[config.mk]
export PLATFORM = asap7
export DESIGN_NAME = alu_req_responder
export DESIGN_NICKNAME = d
export VERILOG_FILES = /design/src/rtl/alu_pkg.sv /design/src/rtl/alu_core.sv /design/src/rtl/alu_req_responder.sv
export SDC_FILE = /design/constraint.sdc
export NUM_CORES = 1
export LEC_CHECK = 0
export BUFFER_PORTS_ARGS = -buffer_cell BUFx2_ASAP7_75t_R
export CORE_MARGIN = 2
export CORE_UTILIZATION = 28
export CORNER = BC
export DETAILED_ROUTE_END_ITERATION = 10
export MAX_ROUTING_LAYER = M5
export PLACE_DENSITY_LB_ADDON = 0.12
export SLEW_MARGIN = 20
export SYNTH_ARGS = -nofsm -noshare
export SYNTH_HDL_FRONTEND = slang
export SYNTH_SLANG_ARGS = --single-unit
[constraint.sdc]
# times in ps, capacitances in fF
create_clock -name clk -period 324 [get_ports clk]
set_input_delay 64.8 -clock clk [delete_from_list [all_inputs] [get_ports clk]]
set_output_delay 64.8 -clock clk [all_outputs]
set_load 2 [all_outputs]
[src/rtl/alu_pkg.sv]
// Shared ALU definitions: opcode map, default operand width and FIFO entry layout.
package alu_pkg;

  localparam int ALU_WIDTH = 4;
  // FIFO entry packs {carry, zero, result}
  localparam int ENTRY_W   = ALU_WIDTH + 2;

  localparam logic [3:0] OP_ADD   = 4'h0;
  localparam logic [3:0] OP_SUB   = 4'h1;
  localparam logic [3:0] OP_INC   = 4'h2;
  localparam logic [3:0] OP_DEC   = 4'h3;
  localparam logic [3:0] OP_AND   = 4'h4;
  localparam logic [3:0] OP_OR    = 4'h5;
  localparam logic [3:0] OP_XOR   = 4'h6;
  localparam logic [3:0] OP_NOR   = 4'h7;
  localparam logic [3:0] OP_NAND  = 4'h8;
  localparam logic [3:0] OP_XNOR  = 4'h9;
  localparam logic [3:0] OP_NOTA  = 4'hA;
  localparam logic [3:0] OP_SHL   = 4'hB;
  localparam logic [3:0] OP_SHR   = 4'hC;
  localparam logic [3:0] OP_ROL   = 4'hD;
  localparam logic [3:0] OP_ROR   = 4'hE;
  localparam logic [3:0] OP_PASSB = 4'hF;

endpackage

[src/rtl/alu_core.sv]
// Combinational 16-function ALU: opcode -> {result, carry}.
module alu_core
  import alu_pkg::*;
#(
  parameter int WIDTH = ALU_WIDTH
) (
  input  logic [3:0]       op,
  input  logic [WIDTH-1:0] a,
  input  logic [WIDTH-1:0] b,
  output logic [WIDTH-1:0] result,
  output logic             carry
);

  // One extra bit so carry-out / borrow fall out of the top of the sum
  logic [WIDTH:0] ext;

  always_comb begin
    ext    = '0;
    result = '0;
    carry  = 1'b0;
    case (op)
      OP_ADD: begin
        ext    = {1'b0, a} + {1'b0, b};
        result = ext[WIDTH-1:0];
        carry  = ext[WIDTH];
      end
      OP_SUB: begin
        ext    = {1'b0, a} - {1'b0, b};
        result = ext[WIDTH-1:0];
        carry  = ext[WIDTH];
      end
      OP_INC: begin
        ext    = {1'b0, a} + (WIDTH+1)'(1);
        result = ext[WIDTH-1:0];
        carry  = ext[WIDTH];
      end
      OP_DEC: begin
        ext    = {1'b0, a} - (WIDTH+1)'(1);
        result = ext[WIDTH-1:0];
        carry  = ext[WIDTH];
      end
      OP_AND:   result = a & b;
      OP_OR:    result = a | b;
      OP_XOR:   result = a ^ b;
      OP_NOR:   result = ~(a | b);
      OP_NAND:  result = ~(a & b);
      OP_XNOR:  result = ~(a ^ b);
      OP_NOTA:  result = ~a;
      OP_SHL: begin
        result = {a[WIDTH-2:0], 1'b0};
        carry  = a[WIDTH-1];
      end
      OP_SHR: begin
        result = {1'b0, a[WIDTH-1:1]};
        carry  = a[0];
      end
      OP_ROL: begin
        result = {a[WIDTH-2:0], a[WIDTH-1]};
        carry  = a[WIDTH-1];
      end
      OP_ROR: begin
        result = {a[0], a[WIDTH-1:1]};
        carry  = a[0];
      end
      OP_PASSB: result = b;
      default:  result = '0;
    endcase
  end

endmodule

[src/rtl/alu_req_responder.sv]
// Valid/ready wrapper around alu_core: one registered compute stage feeding a
// small result FIFO, plus a wrapping count of delivered results.
module alu_req_responder
  import alu_pkg::*;
#(
  parameter int WIDTH = ALU_WIDTH,
  parameter int DEPTH = 2,
  parameter int CNT_W = 8
) (
  input  logic             clk,
  input  logic             rst,
  input  logic             in_valid,
  output logic             in_ready,
  input  logic [3:0]       in_op,
  input  logic [WIDTH-1:0] in_a,
  input  logic [WIDTH-1:0] in_b,
  output logic             out_valid,
  input  logic             out_ready,
  output logic [WIDTH-1:0] out_result,
  output logic             out_carry,
  output logic             out_zero,
  output logic [CNT_W-1:0] op_count
);

  localparam int AW = $clog2(DEPTH);
  localparam int EW = WIDTH + 2;

  logic [EW-1:0]    mem [DEPTH];
  logic [AW-1:0]    wr_ptr, rd_ptr;
  logic [AW:0]      count;
  logic [WIDTH-1:0] alu_res;
  logic             alu_carry;
  logic [EW-1:0]    entry, head;
  logic             push, pop;

  alu_core #(.WIDTH(WIDTH)) u_core (
    .op     (in_op),
    .a      (in_a),
    .b      (in_b),
    .result (alu_res),
    .carry  (alu_carry)
  );

  assign entry = {alu_carry, (alu_res == '0), alu_res};

  // No pass-through: a full FIFO refuses input even when a pop is pending
  assign in_ready  = !rst && (count != (AW+1)'(DEPTH));
  assign out_valid = (count != '0);
  assign push      = in_valid && in_ready;
  assign pop       = out_valid && out_ready;

  assign head       = mem[rd_ptr];
  assign out_carry  = head[EW-1];
  assign out_zero   = head[EW-2];
  assign out_result = head[WIDTH-1:0];

  always_ff @(posedge clk) begin
    if (rst) begin
      wr_ptr   <= '0;
      rd_ptr   <= '0;
      count    <= '0;
      op_count <= '0;
      for (int i = 0; i < DEPTH; i++) mem[i] <= '0;
    end else begin
      if (push) begin
        mem[wr_ptr] <= entry;
        wr_ptr      <= wr_ptr + AW'(1);
      end
      if (pop) begin
        rd_ptr   <= rd_ptr + AW'(1);
        op_count <= op_count + CNT_W'(1);
      end
      case ({push, pop})
        2'b10:   count <= count + (AW+1)'(1);
        2'b01:   count <= count - (AW+1)'(1);
        default: count <= count;
      endcase
    end
  end

endmodule

[asap7_excerpts/config.mk]
# Some lines of asap7/config.mk
# The design's config.mk overrides what is set with ?=.
export DONT_USE_CELLS          = *x1p*_ASAP7* *xp*_ASAP7*
export DONT_USE_CELLS          += SDF* ICG*
export PLACE_DENSITY ?= 0.60
export MIN_ROUTING_LAYER       ?= M2
export MIN_CLK_ROUTING_LAYER   ?= M4
export MAX_ROUTING_LAYER       ?= M7
[asap7_excerpts/tech.lef]
# Some lines of asap7/lef/asap7_tech_1x_201209.lef
LAYER M2
  TYPE ROUTING ;
  DIRECTION HORIZONTAL ;
  WIDTH 0.018 ;
  PITCH 0.045 0.036 ;
END M2
LAYER M3
  TYPE ROUTING ;
  DIRECTION VERTICAL ;
  PITCH 0.036 ;
  WIDTH 0.018 ;
END M3
LAYER M4
  TYPE ROUTING ;
  DIRECTION HORIZONTAL ;
  PITCH 0.048 ;
  WIDTH 0.024 ;
END M4
LAYER M5
  TYPE ROUTING ;
  DIRECTION VERTICAL ;
  PITCH 0.048 ;
  WIDTH 0.024 ;
END M5
LAYER M6
  TYPE ROUTING ;
  DIRECTION HORIZONTAL ;
  PITCH 0.064 ;
  WIDTH 0.032 ;
END M6
LAYER M7
  TYPE ROUTING ;
  DIRECTION VERTICAL ;
  PITCH 0.064 ;
  WIDTH 0.032 ;
  TYPE ROUTING ;
  DIRECTION VERTICAL ;
END M7
# Some lines of asap7/lef/asap7sc7p5t_28_R_1x_220121a.lef
SITE asap7sc7p5t
  CLASS CORE ;
  SIZE 0.054 BY 0.270 ;
END asap7sc7p5t
[asap7_excerpts/setRC.tcl]
# Some lines of asap7/setRC.tcl
# Resistance in kohm and capacitance in fF, per um of wire. Final timing uses extracted values instead.
set_layer_rc -layer M2 -resistance 4.62311E-02 -capacitance 1.84542E-01
set_layer_rc -layer M3 -resistance 3.63251E-02 -capacitance 1.53955E-01
set_layer_rc -layer M4 -resistance 2.03083E-02 -capacitance 1.89434E-01
set_layer_rc -layer M5 -resistance 1.93005E-02 -capacitance 1.71593E-01
set_layer_rc -layer M6 -resistance 1.18619E-02 -capacitance 1.76146E-01
set_layer_rc -layer M7 -resistance 1.25311E-02 -capacitance 1.47030E-01
set_wire_rc -signal -resistance 3.23151E-02 -capacitance 1.73323E-01
set_wire_rc -clock -resistance 5.13971E-02 -capacitance 1.44549E-01
[asap7_excerpts/cells.lib]
/* An excerpt, not the whole library; the values are those that the flow read. Cells: for some kinds
   of gate, the type with the most total area after synthesis of run 1. It also covers part of the
   worst setup path after layout of run 1. Delay tables are given for some arcs of that path. Where
   several tables fit an arc's edges, the slowest sets its delay; tables that set no delay on this
   path are left out. Further tables are examples, with their first few index points only. Units and
   nominal conditions, the same in each file, are given once. Other cells, attributes and tables are
   omitted. */
/* asap7/lib/NLDM/asap7sc7p5t_AO_RVT_FF_nldm_211120.lib.gz */
library (asap7sc7p5t_AO_RVT_FF_nldm_211120) {
  delay_model : table_lookup;
  capacitive_load_unit (1,ff);
  leakage_power_unit : "1pW";
  time_unit : "1ps";
  voltage_unit : "1V";
  nom_temperature : 0;
  nom_voltage : 0.77;
  operating_conditions (PVT_0P77V_0C) {
    process : 1;
    temperature : 0;
    voltage : 0.77;
  }
  lu_table_template (delay_template_7x7_x1) {
    variable_1 : input_net_transition;
    variable_2 : total_output_net_capacitance;
  }
  cell (AO32x2_ASAP7_75t_R) {
    area : 0.13122;
    pin (Y) {
      direction : output;
      function : "(A1 * A2 * A3) + (B1 * B2)";
      max_capacitance : 92.16;
      timing () {
        related_pin : "B1";
        timing_sense : positive_unate;
        timing_type : combinational;
        when : "(A1 * A2 * !A3 * B2)";
        cell_rise (delay_template_7x7_x1) {
          index_1 ("5, 10, 20, 40, 80, 160, 320");
          index_2 ("1.44, 2.88, 5.76, 11.52, 23.04, 46.08, 92.16");
          values ( \
            "20.9609, 24.0668, 29.1333, 37.7408, 53.4885, 84.0006, 144.688", \
            "22.4405, 25.5606, 30.5724, 39.2864, 54.9541, 85.5202, 146.243", \
            "25.3464, 28.4376, 33.4839, 42.0992, 57.8535, 88.376, 149.074", \
            "30.4069, 33.5523, 38.6468, 47.3031, 63.0406, 93.5743, 154.261", \
            "37.3266, 40.5936, 45.8214, 54.5964, 70.5234, 101.091, 161.728", \
            "46.2582, 49.7705, 55.274, 64.2043, 80.173, 110.89, 171.794", \
            "57.2332, 61.213, 67.2221, 76.6478, 92.905, 123.48, 184.184" \
          );
        }
      }
    }
    pin (A1) {
      direction : input;
      capacitance : 0.561922;
    }
    pin (A2) {
      direction : input;
      capacitance : 0.469544;
    }
    pin (A3) {
      direction : input;
      capacitance : 0.517215;
    }
    pin (B1) {
      direction : input;
      capacitance : 0.487359;
    }
    pin (B2) {
      direction : input;
      capacitance : 0.443631;
    }
  }
}
/* asap7/lib/NLDM/asap7sc7p5t_SIMPLE_RVT_FF_nldm_211120.lib.gz */
library (asap7sc7p5t_SIMPLE_RVT_FF_nldm_250407) {
  lu_table_template (delay_template_7x7) {
    variable_1 : input_net_transition;
    variable_2 : total_output_net_capacitance;
  }
  power_lut_template (power_template_7x7) {
    variable_1 : input_transition_time;
    variable_2 : total_output_net_capacitance;
  }
  cell (AND3x1_ASAP7_75t_R) {
    area : 0.08748;
    cell_leakage_power : 64.4823;
    leakage_power () {
      value : 64.4823;
    }
    pin (Y) {
      direction : output;
      function : "(A * B * C)";
      max_capacitance : 46.08;
      internal_power () {
        related_pin : "C";
        rise_power (power_template_7x7) {
          index_1 ("5, 10");
          index_2 ("0.72, 1.44, 2.88");
          values ( \
            "0.362125, 0.371959, 0.383826", \
            "0.351447, 0.361175, 0.373079" \
          );
        }
      }
    }
    pin (A) {
      direction : input;
      capacitance : 0.653322;
    }
    pin (B) {
      direction : input;
      capacitance : 0.612447;
    }
    pin (C) {
      direction : input;
      capacitance : 0.645417;
    }
  }
  cell (AND4x1_ASAP7_75t_R) {
    area : 0.10206;
    pin (Y) {
      direction : output;
      function : "(A * B * C * D)";
      max_capacitance : 46.08;
      timing () {
        related_pin : "B";
        timing_sense : positive_unate;
        timing_type : combinational;
        cell_rise (delay_template_7x7) {
          index_1 ("5, 10, 20, 40, 80, 160, 320");
          index_2 ("0.72, 1.44, 2.88, 5.76, 11.52, 23.04, 46.08");
          values ( \
            "20.3351, 23.2283, 28.0631, 36.4554, 51.9949, 82.307, 142.704", \
            "21.2481, 24.134, 28.9659, 37.358, 52.9047, 83.2212, 143.623", \
            "23.2168, 26.0965, 30.9288, 39.3194, 54.8652, 85.2012, 145.603", \
            "26.3191, 29.2817, 34.2178, 42.7747, 58.3775, 88.7442, 149.107", \
            "30.9595, 33.9873, 38.9708, 47.5331, 63.3393, 93.8658, 154.26", \
            "37.8233, 40.9792, 46.0885, 54.7429, 70.5113, 101.122, 161.884", \
            "48.0208, 51.5069, 56.9477, 65.8693, 81.8156, 112.438, 173.087" \
          );
        }
      }
    }
    pin (A) {
      direction : input;
      capacitance : 0.65759;
    }
    pin (B) {
      direction : input;
      capacitance : 0.613859;
    }
    pin (C) {
      direction : input;
      capacitance : 0.612111;
    }
    pin (D) {
      direction : input;
      capacitance : 0.630056;
    }
  }
  cell (FAx1_ASAP7_75t_R) {
    area : 0.20412;
    pin (CON) {
      direction : output;
      function : "(!A * !B) + (!A * !CI) + (!B * !CI)";
      max_capacitance : 46.08;
      timing () {
        related_pin : "CI";
        timing_sense : negative_unate;
        timing_type : combinational;
        when : "(!A * B)";
        cell_rise (delay_template_7x7) {
          index_1 ("5, 10, 20, 40, 80, 160, 320");
          index_2 ("0.72, 1.44, 2.88, 5.76, 11.52, 23.04, 46.08");
          values ( \
            "13.4748, 17.357, 24.9282, 39.8634, 69.5852, 128.93, 247.564", \
            "14.9002, 18.8075, 26.4331, 41.4159, 71.1427, 130.533, 249.192", \
            "17.9819, 21.8717, 29.5052, 44.5427, 74.3594, 133.754, 252.422", \
            "23.0376, 27.7676, 35.8551, 50.8996, 80.7694, 140.195, 258.893", \
            "29.8491, 36.0523, 46.5197, 63.7903, 93.7402, 153.196, 271.911", \
            "39.5308, 47.439, 60.9668, 83.2717, 119.301, 179.353, 298.026", \
            "53.6574, 63.7387, 81.1901, 110.409, 157.159, 230.078, 350.627" \
          );
        }
      }
    }
    pin (SN) {
      direction : output;
      function : "(A * B * !CI) + (A * !B * CI) + (!A * B * CI) + (!A * !B * !CI)";
      max_capacitance : 46.08;
    }
    pin (A) {
      direction : input;
      capacitance : 2.04328;
    }
    pin (B) {
      direction : input;
      capacitance : 2.24198;
    }
    pin (CI) {
      direction : input;
      capacitance : 1.65129;
    }
  }
  cell (NAND2x1_ASAP7_75t_R) {
    area : 0.08748;
    cell_leakage_power : 73.0228;
    leakage_power () {
      value : 73.0228;
    }
    pin (Y) {
      direction : output;
      function : "(!A) + (!B)";
      max_capacitance : 46.08;
    }
    pin (A) {
      direction : input;
      capacitance : 1.07898;
    }
    pin (B) {
      direction : input;
      capacitance : 1.08055;
    }
  }
}
/* asap7/lib/NLDM/asap7sc7p5t_SEQ_RVT_FF_nldm_220123.lib */
library (asap7sc7p5t_SEQ_RVT_FF_nldm_220123) {
  power_lut_template (passive_power_template_7x1) {
    variable_1 : input_transition_time;
  }
  cell (DFFHQNx1_ASAP7_75t_R) {
    area : 0.2916;
    leakage_power () {
      value : 150.698;
    }
    pin (QN) {
      direction : output;
      function : "IQN";
      max_capacitance : 46.08;
    }
    pin (CLK) {
      direction : input;
      capacitance : 0.52201;
      internal_power () {
        when : "(!D * !QN)";
        fall_power (passive_power_template_7x1) {
          index_1 ("5, 10");
          values ( \
            "0.729938, 0.724046" \
          );
        }
      }
    }
    pin (D) {
      direction : input;
      capacitance : 0.62135;
    }
    ff (IQN,IQNN) {
      clocked_on : "CLK";
      next_state : "!D";
    }
  }
}
# Use of the excerpt's cells after synthesis of run 1
# synth_cells_by_type
lib_cell	count	area_um2
DFFHQNx1	25	7.290
AND3x1	22	1.925
NAND2x1	22	1.925
AND4x1	11	1.123
FAx1	4	0.816
AO32x2	1	0.131
types not in the excerpt (29)	201	18.779
all cells	286	31.989

# Slew, load and delay along the final worst setup path of run 1
# Loads are pin plus wire capacitance. Wire resistance can move a delay away from a plain table lookup.
# layout_path_start
path_kind	input -> register
port_arrival_ps	64.8
# layout_path_arcs
lib_cell	arc	edge_in_out	input_wire_delay_ps	input_slew_ps	load_cap_fF	arc_delay_ps
BUFx2	A to Y	rise to rise	0.0	0.1	5.92	17.8
NAND2x1	B to Y	rise to fall	0.4	21.0	2.50	12.9
FAx1	CI to CON	fall to rise	0.2	17.3	0.73	17.2
INVx1	A to Y	rise to fall	0.0	27.2	1.73	12.1
FAx1	CI to CON	fall to rise	0.1	15.2	1.86	22.6
FAx1	CON to SN	rise to fall	0.0	37.8	0.65	13.1
AO32x1	A1 to Y	fall to fall	0.0	22.1	0.84	23.0
OR5x1	D to Y	fall to fall	0.1	9.4	1.21	34.0
NOR2x1	A to Y	fall to rise	0.1	14.0	4.22	17.8
AND4x1	B to Y	rise to rise	0.9	29.6	0.60	24.2
AO32x2	B1 to Y	rise to rise	0.0	9.8	0.68	20.7
# layout_path_end
arrival_time_ps	282.2
required_time_ps	352.1
slack_ps	69.9

==> results.json, run 1 <==
{
  "vias_per_cell": 6.526,
  "syn_avg_cell_area_um2": 0.1118,
  "wl_m3_um": 343,
  "drive_above_1_share_pct": 34.97,
  "cts-root-buf": "BUFx2",
  "ys.flop_type": "DFFHQNx1",
  "cts.clk_slew.worst_paths_ps": 31,
  "vias": 2493,
  "io_pins": 32,
  "power.density_nw_per_um2": 9960,
  "crit_required_ps": 352,
  "cts.sinks": 25,
  "peakVddDrop_mv": 3.157,
  "final_common_cell": "INVx1",
  "cts_resized": 0,
  "grt_max_degree": 18,
  "synth_cell_types": 35,
  "hold-worst-slack_ps": 44.14,
  "fin_crit_ps": 254.1,
  "wl_m2_um": 318,
  "cts_max_level": 1,
  "fin_nets": 327,
  "critical_path_class": "in -> reg",
  "setup_viol_count_final": 0,
  "fin_cells": 382,
  "tightest_slew_ps": 81.09,
  "ys_seq_elements": 25,
  "grt_pass1_wl_mm": 1.164,
  "design_area_um2": 35.66,
  "hold_path.class": "reg -> reg",
  "port_buffers": 31,
  "fp.dieH_um": 14.69,
  "outcome": "completed",
  "worst-r2r-cell-count": 7,
  "rows": 38,
  "drt_iter0_drc": 68,
  "die_area_um2": 215.7,
  "core_um2": 108.6,
  "placed_cell_area_um2": 35.21,
  "yosysSeqAreaShare_pct": 22.79,
  "slew_viol_final": 0,
  "first_pass_iters": 3,
  "fin_crit_sh_pct": 78.42,
  "cts_tree": "built",
  "clock_latency_ps": 37,
  "multiInputGateArea_um2": 20.91,
  "area.sequential_um2": 7.290,
  "setup_tns_ps": 0,
  "hold_depth": 2,
  "cts_buffers": 3,
  "startpoint_type": "primary input",
  "hpwl_um": 559.4,
  "synth_area_um2": 31.99,
  "grt_pass1_vias": 2294,
  "synth_warnings": 1,
  "cts_setup_buffers": 0,
  "dieWidth_um": 14.69,
  "hold_viol": 0,
  "mostFrequentLayoutCells": "38 x INVx1, 34 x BUFx2, 25 x DFFHQNx1, 22 x NAND2x1, 22 x AND3x1",
  "drc_errors": 0,
  "crit_arrival_ps": 282,
  "crit_fanout": 7,
  "place_congestion": 0.5532,
  "cts.path.max_buffers": 2,
  "cp-end-kind": "flip-flop",
  "wl_per_cell_um": 1.932,
  "finalClockSkew_ps": 3.300,
  "n_antenna_cell": 0,
  "ys_async_sr_fraction_pct": 0,
  "syn_nets": 306,
  "p_leak_nw": 23.12,
  "fillers": 541,
  "route.m4.wl_um": 54,
  "overflow": 0,
  "grt_usage_pct": 5.304,
  "cts_hold_buf": 0,
  "area_delta_synth_final_pct": 11.48,
  "maxCapViolations": 0,
  "wirelength_um": 738,
  "relSlewSlack_pct": 74.66,
  "rsz0062_at_grt": "false",
  "postSynthCellCount": 286,
  "initial_core_util_pct": 29.46,
  "antenna_left": 0,
  "placed_cells": 378,
  "fmax_ghz": 3.936
}
==> state kept, by name (all words and copies together) (netlist names), named ones only <==
register,flops
rd_ptr,1
mem,12
count,2
op_count,8
wr_ptr,1
==> critical path, stage by stage <==
cell and delay, ps:
BUFx2 18, NAND2x1 13, FAx1 17, INVx1 12
FAx1 36, AO32x1 23, OR5x1 34, NOR2x1 18
AND4x1 24, AO32x2 21
==> metal layers <==
layer  up-vias  part of all wire, %  global-route usage (%)
M1        1015                    -                       -
M7           -                    0                       -
M6           0                    0                       -
M4          16                  7.3                   1.290
M2        1356                   43                   9.528
M3         106                   46                   7.843
M5           0                  3.0                   1.112
==> power breakdown <==
group          total, mW  internal, mW  switching [mW]
logic              0.145        0.0737          0.0718
registers          0.140         0.130         0.00989
clock network     0.0700        0.0337          0.0363
==> cells by family (layout without fill, tap and decap cells) <==
kind of cell	count (synthesis)	in the layout	share of synthesized area [%]
xor gates and xnor gates	15	15	7.657
and+or+nand+nor	113	113	32.82
adders and majority gates	8	8	4.193
DFF	25	25	22.79
AOI/OAI and AO/OA	61	61	20.69
buffers and inverters	64	84	11.85
==> cell usage after synthesis (all sizes together), types with 2 or more instances <==
library cell,instances,area (um^2)
AOI21,2,0.2333
XOR2,3,0.4811
OA211,3,0.3499
AND4,11,1.123
NAND2,23,2.070
AO221,2,0.2916
BUF,23,1.954
OR3,17,1.502
AO32,10,1.181
OA21,15,1.531
MAJ,4,0.5249
AO21,15,1.312
XNOR2,12,1.968
OAI21,12,1.400
AND2,15,1.312
OR4,3,0.3062
DFFHQN,25,7.290
INV,41,1.837
AND3,22,1.925
FA,4,0.8165
OR5,4,0.4666
NOR2,5,0.4374
OR2,7,0.6124
AND5,5,0.5832
==> cell type report <==
class	instances	share of cell area [%]
clock buffer	4	1.267
timing repair buffer	39	8.299
sequential	25	20.44
inverter	41	5.151
multi-input combinational	197	58.63
tap	76	6.214
==> metrics by stage <==
| stage | utilization [%] | worst slack, ps | total power [mW] |
|---|---|---|---|
| floorplan | - | 26.08 | 0.2654 |
| global placement | 32.42 | 27.02 | 0.2919 |
| detailed placement | 32.42 | 26.17 | 0.2913 |
| CTS | 32.84 | 70.38 | 0.3589 |
| global route | 32.84 | 59.89 | 0.3692 |
| finish | 32.84 | 69.92 | 0.3552 |
==> path summary, 6_finish.rpt <==
| check | startpoint | to | slack [ps] |
|---|---|---|---|
| worst max-delay path | in_b[0] | mem[0][4]$_SDFFCE_PN0P_ | 70 |
| worst min register to register | mem[1][1]$_SDFFCE_PN0P_ | mem[1][1]$_SDFFCE_PN0P_ | 44 |
| worst max register to register | count[1]$_SDFFE_PP0P_ | op_count[7]$_SDFFE_PP0P_ | 106 |
| worst min-delay path | mem[1][1]$_SDFFCE_PN0P_ | mem[1][1]$_SDFFCE_PN0P_ | 44 |
No activity file was read; power rests on OpenSTA's default activity.
==> run 2: changes to the inputs <==
==> constraint.sdc (replaced) <==
# times in ps, capacitances in fF
create_clock -name clk -period 245 [get_ports clk]
set_input_delay 49 -clock clk [delete_from_list [all_inputs] [get_ports clk]]
set_output_delay 49 -clock clk [all_outputs]
set_load 2 [all_outputs]
==> run 2 against run 1 <==
Non-clock buffer count rose by 31. Critical endpoint is now mem[1][3]$_SDFFCE_PN0P_. Largest power group unchanged. Highest routed layer unchanged. Sequential power rose by 32%. Via count rose by 6.0%.
==> results.json, run 2 (synthesis results as in run 1) <==
{
  "hold-worst-slack_ps": 36.60,
  "crit_buf_inv": 4,
  "r2r_slack_ps": 36,
  "place_congestion": 0.5889,
  "vias_per_cell": 6.400,
  "hpwl_um": 610.1,
  "io_pins": 32,
  "crit_fanout": 4,
  "r2r_end": "op_count[7]$_SDFFE_PP0P_",
  "mostFrequentLayoutCells": "35 x INVx1, 34 x BUFx2, 33 x BUFx3, 25 x DFFHQNx1, 22 x AND3x1",
  "finalClockSkew_ps": 3.788,
  "design_area_um2": 39.02,
  "fp.dieH_um": 14.69,
  "cts_setup_buffers": 0,
  "antenna_left": 0,
  "first_pass_iters": 3,
  "relSlewSlack_pct": 74.91,
  "drive_above_1_share_pct": 42.43,
  "p_leak_nw": 26.04,
  "pre_cts_ws_ps": -23.13,
  "fin_nets": 358,
  "cts_tree": "built",
  "fin_cells": 413,
  "critical_path_class": "in -> reg",
  "post-route-util_pct": 35.93,
  "setup_tns_ps": 0,
  "grt_max_degree": 17,
  "outcome": "completed",
  "grt_pass1_vias": 2416,
  "die_area_um2": 215.7,
  "cts.clk_slew.worst_paths_ps": 33,
  "worstReg2RegStart": "count[1]$_SDFFE_PP0P_",
  "hold_end": "op_count[0]$_SDFFE_PP0P_",
  "worst-r2r-cell-count": 7,
  "grt_usage_pct": 5.493,
  "crit_family": "adder cells",
  "placed_cell_area_um2": 38.56,
  "crit_top_cell": "FAx1",
  "cts_max_level": 1,
  "power.density_nw_per_um2": 12680,
  "cts_hold_buf": 0,
  "final_common_cell": "INVx1",
  "hold_viol": 0,
  "worstPathCellList": "BUFx2 -> NAND2x2 -> FAx1 -> INVx1 -> FAx1 -> FAx1 -> OR5x1 -> INVx1 -> OR4x1 -> AOI21x1 -> BUFx3 -> OAI21x1",
  "dieWidth_um": 14.69,
  "grt_pass1_wl_mm": 1.206,
  "cts-root-buf": "BUFx2",
  "worst_slack_ps": 16.99,
  "cp-end-kind": "flip-flop",
  "fmax_ghz": 4.386,
  "port_buffers": 31,
  "initial_core_util_pct": 29.46,
  "tightest_slew_ps": 80.29,
  "cts.sinks": 25,
  "maxCapViolations": 0,
  "area_delta_synth_final_pct": 21.97,
  "cts_resized": 0,
  "wirelength_um": 759,
  "rsz0062_at_grt": "false",
  "vias": 2643,
  "slowest_delay_ps": 34,
  "overflow": 0,
  "startpoint_type": "primary input",
  "core_um2": 108.6,
  "hold_path.class": "in -> reg",
  "placed_cells": 409,
  "largest-register": "mem",
  "wl_per_cell_um": 1.838,
  "totalPowerFinal_uw": 494.6,
  "rows": 38,
  "fin_crit_sh_pct": 93.06,
  "fin_crit_ps": 228.0,
  "crit_required_ps": 270,
  "crit_slowest_cell": "OR5x1",
  "cts_buffers": 3,
  "hold_depth": 3,
  "clock_latency_ps": 37,
  "cts.path.max_buffers": 2,
  "largestRegisters": "mem (12), op_count (8), count (2)",
  "crit_arrival_ps": 253,
  "min_from": "out_ready",
  "peakVddDrop_mv": 4.089,
  "largest_reg_flops": 12,
  "drc_errors": 0,
  "drt_iter0_drc": 49,
  "n_antenna_cell": 0,
  "setup_viol_count_final": 0,
  "slew_viol_final": 0
}
-- run 2: cell count changes in the layout (fill, tap and decap cells not counted), sizes merged --
cell and change:
BUF +31
-- run 2: area by class of cell --
class | instances | area, um^2
Multi-Input combinational cell | 197 | 21.10
Inverter | 41 | 1.939
Clock buffer | 4 | 0.4520
Sequential cell | 25 | 7.290
Tap cell | 76 | 2.216
Timing Repair Buffer | 70 | 6.022
Fill cell | 566 | 69.58
-- run 2: where the power goes --
| part | internal [mW] | switching [mW] | leakage, nW |
|---|---|---|---|
| registers | 0.172 | 0.0129 | 4.09 |
| logic | 0.117 | 0.101 | 21.6 |
| clock network | 0.0446 | 0.0480 | 0.359 |
| total | 0.333 | 0.162 | 26.0 |
-- run 2: worst register-to-register path: stages (launching register included) --
cell and delay (ps):
DFFHQNx1 53, NAND2x2 15, NAND2x1 10, OR5x1 43
OR3x1 30, OR2x2 21, XNOR2x2 20, AND2x2 14
-- run 2: how the worst max path moves through the flow --
| stage | end | cells after the start | startpoint |
|---|---|---|---|
| 6_report | mem[1][3]$_SDFFCE_PN0P_ | 12 | in_a[0] |
| 5_1_grt | mem[1][3]$_SDFFCE_PN0P_ | 12 | in_a[0] |
| 4_1_cts | mem[1][3]$_SDFFCE_PN0P_ | 12 | in_a[0] |
| 3_5_place_dp | mem[0][3]$_SDFFCE_PN0P_ | 12 | in_a[0] |
| 3_3_place_gp | mem[0][3]$_SDFFCE_PN0P_ | 12 | in_a[0] |
| 2_1_floorplan | mem[0][4]$_SDFFCE_PN0P_ | 11 | in_a[0] |
-- run 2: routing by layer --
layer	wire, um	part of all wire (%)	up-vias	track usage (%)
M1	-	-	1075	-
M2	314	41	1448	9.851
M3	370	49	98	8.332
M4	43	5.7	22	0.9768
M5	30	4.0	0	1.263
M6	0	0	0	-
M7	0	0	-	-
==> run 3: changes to the inputs <==
--- a/config.mk
+++ b/config.mk
@@ -5,8 +5,9 @@
 export SDC_FILE = /design/constraint.sdc
 export NUM_CORES = 1
 export LEC_CHECK = 0
+export ABC_AREA = 1
 export BUFFER_PORTS_ARGS = -buffer_cell BUFx2_ASAP7_75t_R
-export CORE_MARGIN = 2
+export CORE_MARGIN = 0.75
 export CORE_UTILIZATION = 28
 export CORNER = BC
 export DETAILED_ROUTE_END_ITERATION = 10
==> run 3 against run 2 <==
Synthesized area rose by 19%. Clock power fell by 12%. Clock skew decreased by 2.0 ps. Fmax increased by 4.8%. Synthesized cell count increased by 12%. Cell area increased by 12%. Sequential share of layout area is 2.0 points lower. Sequential power increased by 2%. Wire length is 4.2% lower. Highest routed layer unchanged.
==> results.json, run 3 <==
{
  "maxCapViolations": 0,
  "vias_per_cell": 5.554,
  "p_comb_share_pct": 42.6,
  "critical_path_class": "in -> reg",
  "grt.busiest_layer": "M2",
  "clock_latency_ps": 40,
  "cts_setup_buffers": 0,
  "cts.clk_slew.worst_paths_ps": 19,
  "hold-worst-slack_ps": 32.44,
  "worstPathCellList": "BUFx2 -> NAND2x2 -> FAx1 -> INVx1 -> FAx1 -> FAx1 -> OAI22x1 -> NOR3x1 -> NAND3x1 -> NOR2x1 -> BUFx6f -> OAI22x1",
  "synth_top_area_share_pct": 19.10,
  "drive_above_1_share_pct": 33.97,
  "hold_end": "op_count[6]$_SDFFE_PP0P_",
  "power.density_nw_per_um2": 10760,
  "crit_slowest_cell": "FAx1",
  "wirelength_um": 727,
  "ys_seq_elements": 25,
  "initial_core_util_pct": 28.19,
  "syn_nets": 340,
  "setup_viol_count_final": 0,
  "cts_buffers": 3,
  "rows": 43,
  "synth_area_um2": 38.17,
  "fin_crit_ps": 217.6,
  "grt_pass1_wl_mm": 1.215,
  "design_area_um2": 43.78,
  "overflow": 0,
  "port_buffers": 31,
  "fmax_ghz": 4.596,
  "vias": 2505,
  "p_sw_share_pct": 38.79,
  "antenna_left": 0,
  "largest_reg_flops": 12,
  "cts_max_level": 1,
  "relSlewSlack_pct": 74.91,
  "startpoint_type": "primary input",
  "first_pass_iters": 2,
  "slowest_delay_ps": 40,
  "fillers": 689,
  "crit_fanout": 4,
  "seqPwrFrac_pct": 40.2,
  "n_antenna_cell": 0,
  "place_congestion": 0.5665,
  "cts.path.max_buffers": 2,
  "area_delta_synth_final_pct": 14.71,
  "hold_depth": 3,
  "cp-end-kind": "flip-flop",
  "cts_tree": "built",
  "drt_iter0_drc": 21,
  "totalPowerFinal_uw": 471.0,
  "post-route-util_pct": 32.33,
  "postSynthCellCount": 320,
  "worstReg2RegStart": "count[0]$_SDFFE_PP0P_",
  "p_leak_nw": 27.49,
  "grt_pass1_vias": 2522,
  "cts_resized": 0,
  "slew_viol_final": 0,
  "grt_use_m4_pct": 0.7764,
  "fin_crit_sh_pct": 88.80,
  "cts.sinks": 25,
  "crit_required_ps": 274,
  "setup_tns_ps": 0,
  "cts_hold_buf": 0,
  "final_common_cell": "NAND2x1",
  "r2r_slack_ps": 39,
  "hpwl_um": 606.9,
  "grt_usage_pct": 6.985,
  "placed_cell_area_um2": 43.40,
  "wl_per_cell_um": 1.612,
  "multiInputGateArea_um2": 26.99,
  "syn_avg_cell_area_um2": 0.1193,
  "grtUsagem2_pct": 12.08,
  "tightest_slew_ps": 80.29,
  "io_pins": 32,
  "yosysSeqAreaShare_pct": 19.10,
  "p_int_uw": 288.2,
  "placed_cells": 447,
  "switching_power_uw": 182.7,
  "core_um2": 135.4,
  "ys_async_sr_fraction_pct": 0,
  "yosysMostFrequentCell": "NAND2x1",
  "fp.dieH_um": 13.18,
  "largestRegisters": "mem (12), op_count (8), count (2)",
  "die_area_um2": 173.6,
  "outcome": "completed",
  "worst-r2r-cell-count": 10,
  "fin_cells": 451,
  "synth_warnings": 1,
  "largest-register": "mem",
  "yosys.area.top_type": "DFFHQNx1",
  "synth_area_leaders": "DFFHQNx1 19%, NAND2x1 13%, NAND3x1 9.7%",
  "cts-root-buf": "BUFx4",
  "peakVddDrop_mv": 3.278,
  "finalClockSkew_ps": 1.821,
  "grt_max_degree": 14,
  "mostFrequentLayoutCells": "55 x NAND2x1, 37 x INVx1, 35 x NOR2x1, 32 x BUFx2, 25 x DFFHQNx1",
  "fin_nets": 386,
  "pre_cts_ws_ps": -18.35,
  "hold_path.class": "in -> reg",
  "synth_common_cells": "55 x NAND2x1, 38 x INVx1, 35 x NOR2x1",
  "min_from": "rst",
  "hold_viol": 0,
  "area.sequential_um2": 7.290,
  "ys.flop_type": "DFFHQNx1",
  "crit_arrival_ps": 247,
  "worstSetupStartpoint": "in_a[0]",
  "drc_errors": 0,
  "r2r_end": "op_count[7]$_SDFFE_PP0P_",
  "rsz0062_at_grt": "false",
  "gr-usage-m3_pct": 11.66,
  "synth_cell_types": 30,
  "dieWidth_um": 13.18,
  "p_clk_share_pct": 17.3,
  "crit_top_cell": "FAx1",
  "worst_slack_ps": 27.43
}
-- run 3: critical path, delay by kind of cell --
| kind | cells | cell delay, ps |
|---|---|---|
| compound gates | 2 | 23 |
| buf+inv | 3 | 44 |
| simple gates | 4 | 50 |
| fa+ha+maj | 3 | 78 |
-- run 3: final cells by class --
type	instances	share of cell area, %
sequential	25	16.65
clock buffer	4	0.8658
inverter	48	5.495
multi-input combinational	236	61.64
tap	86	5.728
timing repair buffer	52	9.624
-- run 3: routing by layer --
metal	up-vias	wire, um	part of all wire, %
M1	1090	-	-
M2	1342	315	43
M3	56	378	52
M4	17	19	2.6
M5	0	14	1.9
M6	0	0	0
M7	-	0	0
-- run 3: how the worst max path moves through the flow --
stage                              endpoint  slack, ps  cells after the start
floorplan           mem[0][4]$_SDFFCE_PN0P_         -8                     12
global placement    mem[1][3]$_SDFFCE_PN0P_        -16                     12
global route        mem[1][3]$_SDFFCE_PN0P_         17                     12
detailed placement  mem[0][4]$_SDFFCE_PN0P_        -18                     12
CTS                 mem[0][3]$_SDFFCE_PN0P_         25                     12
finish              mem[0][3]$_SDFFCE_PN0P_         27                     12
-- run 3: cell families after synthesis --
group,after synthesis,synth area share [%]
fa+ha+maj,4,2.139
simple gates,172,49.92
flops,25,19.10
compound gates,55,16.54
xor+xnor,5,2.101
buf+inv,59,10.20
-- run 3: power by group through the flow --
stage | registers, mW | clock network, mW | logic (mW)
2_1_floorplan | 0.191 | 0 | 0.169
3_3_place_gp | 0.196 | 0 | 0.202
3_5_place_dp | 0.196 | 0 | 0.203
4_1_cts | 0.189 | 0.0839 | 0.203
5_1_grt | 0.190 | 0.0878 | 0.211
6_report | 0.189 | 0.0813 | 0.200
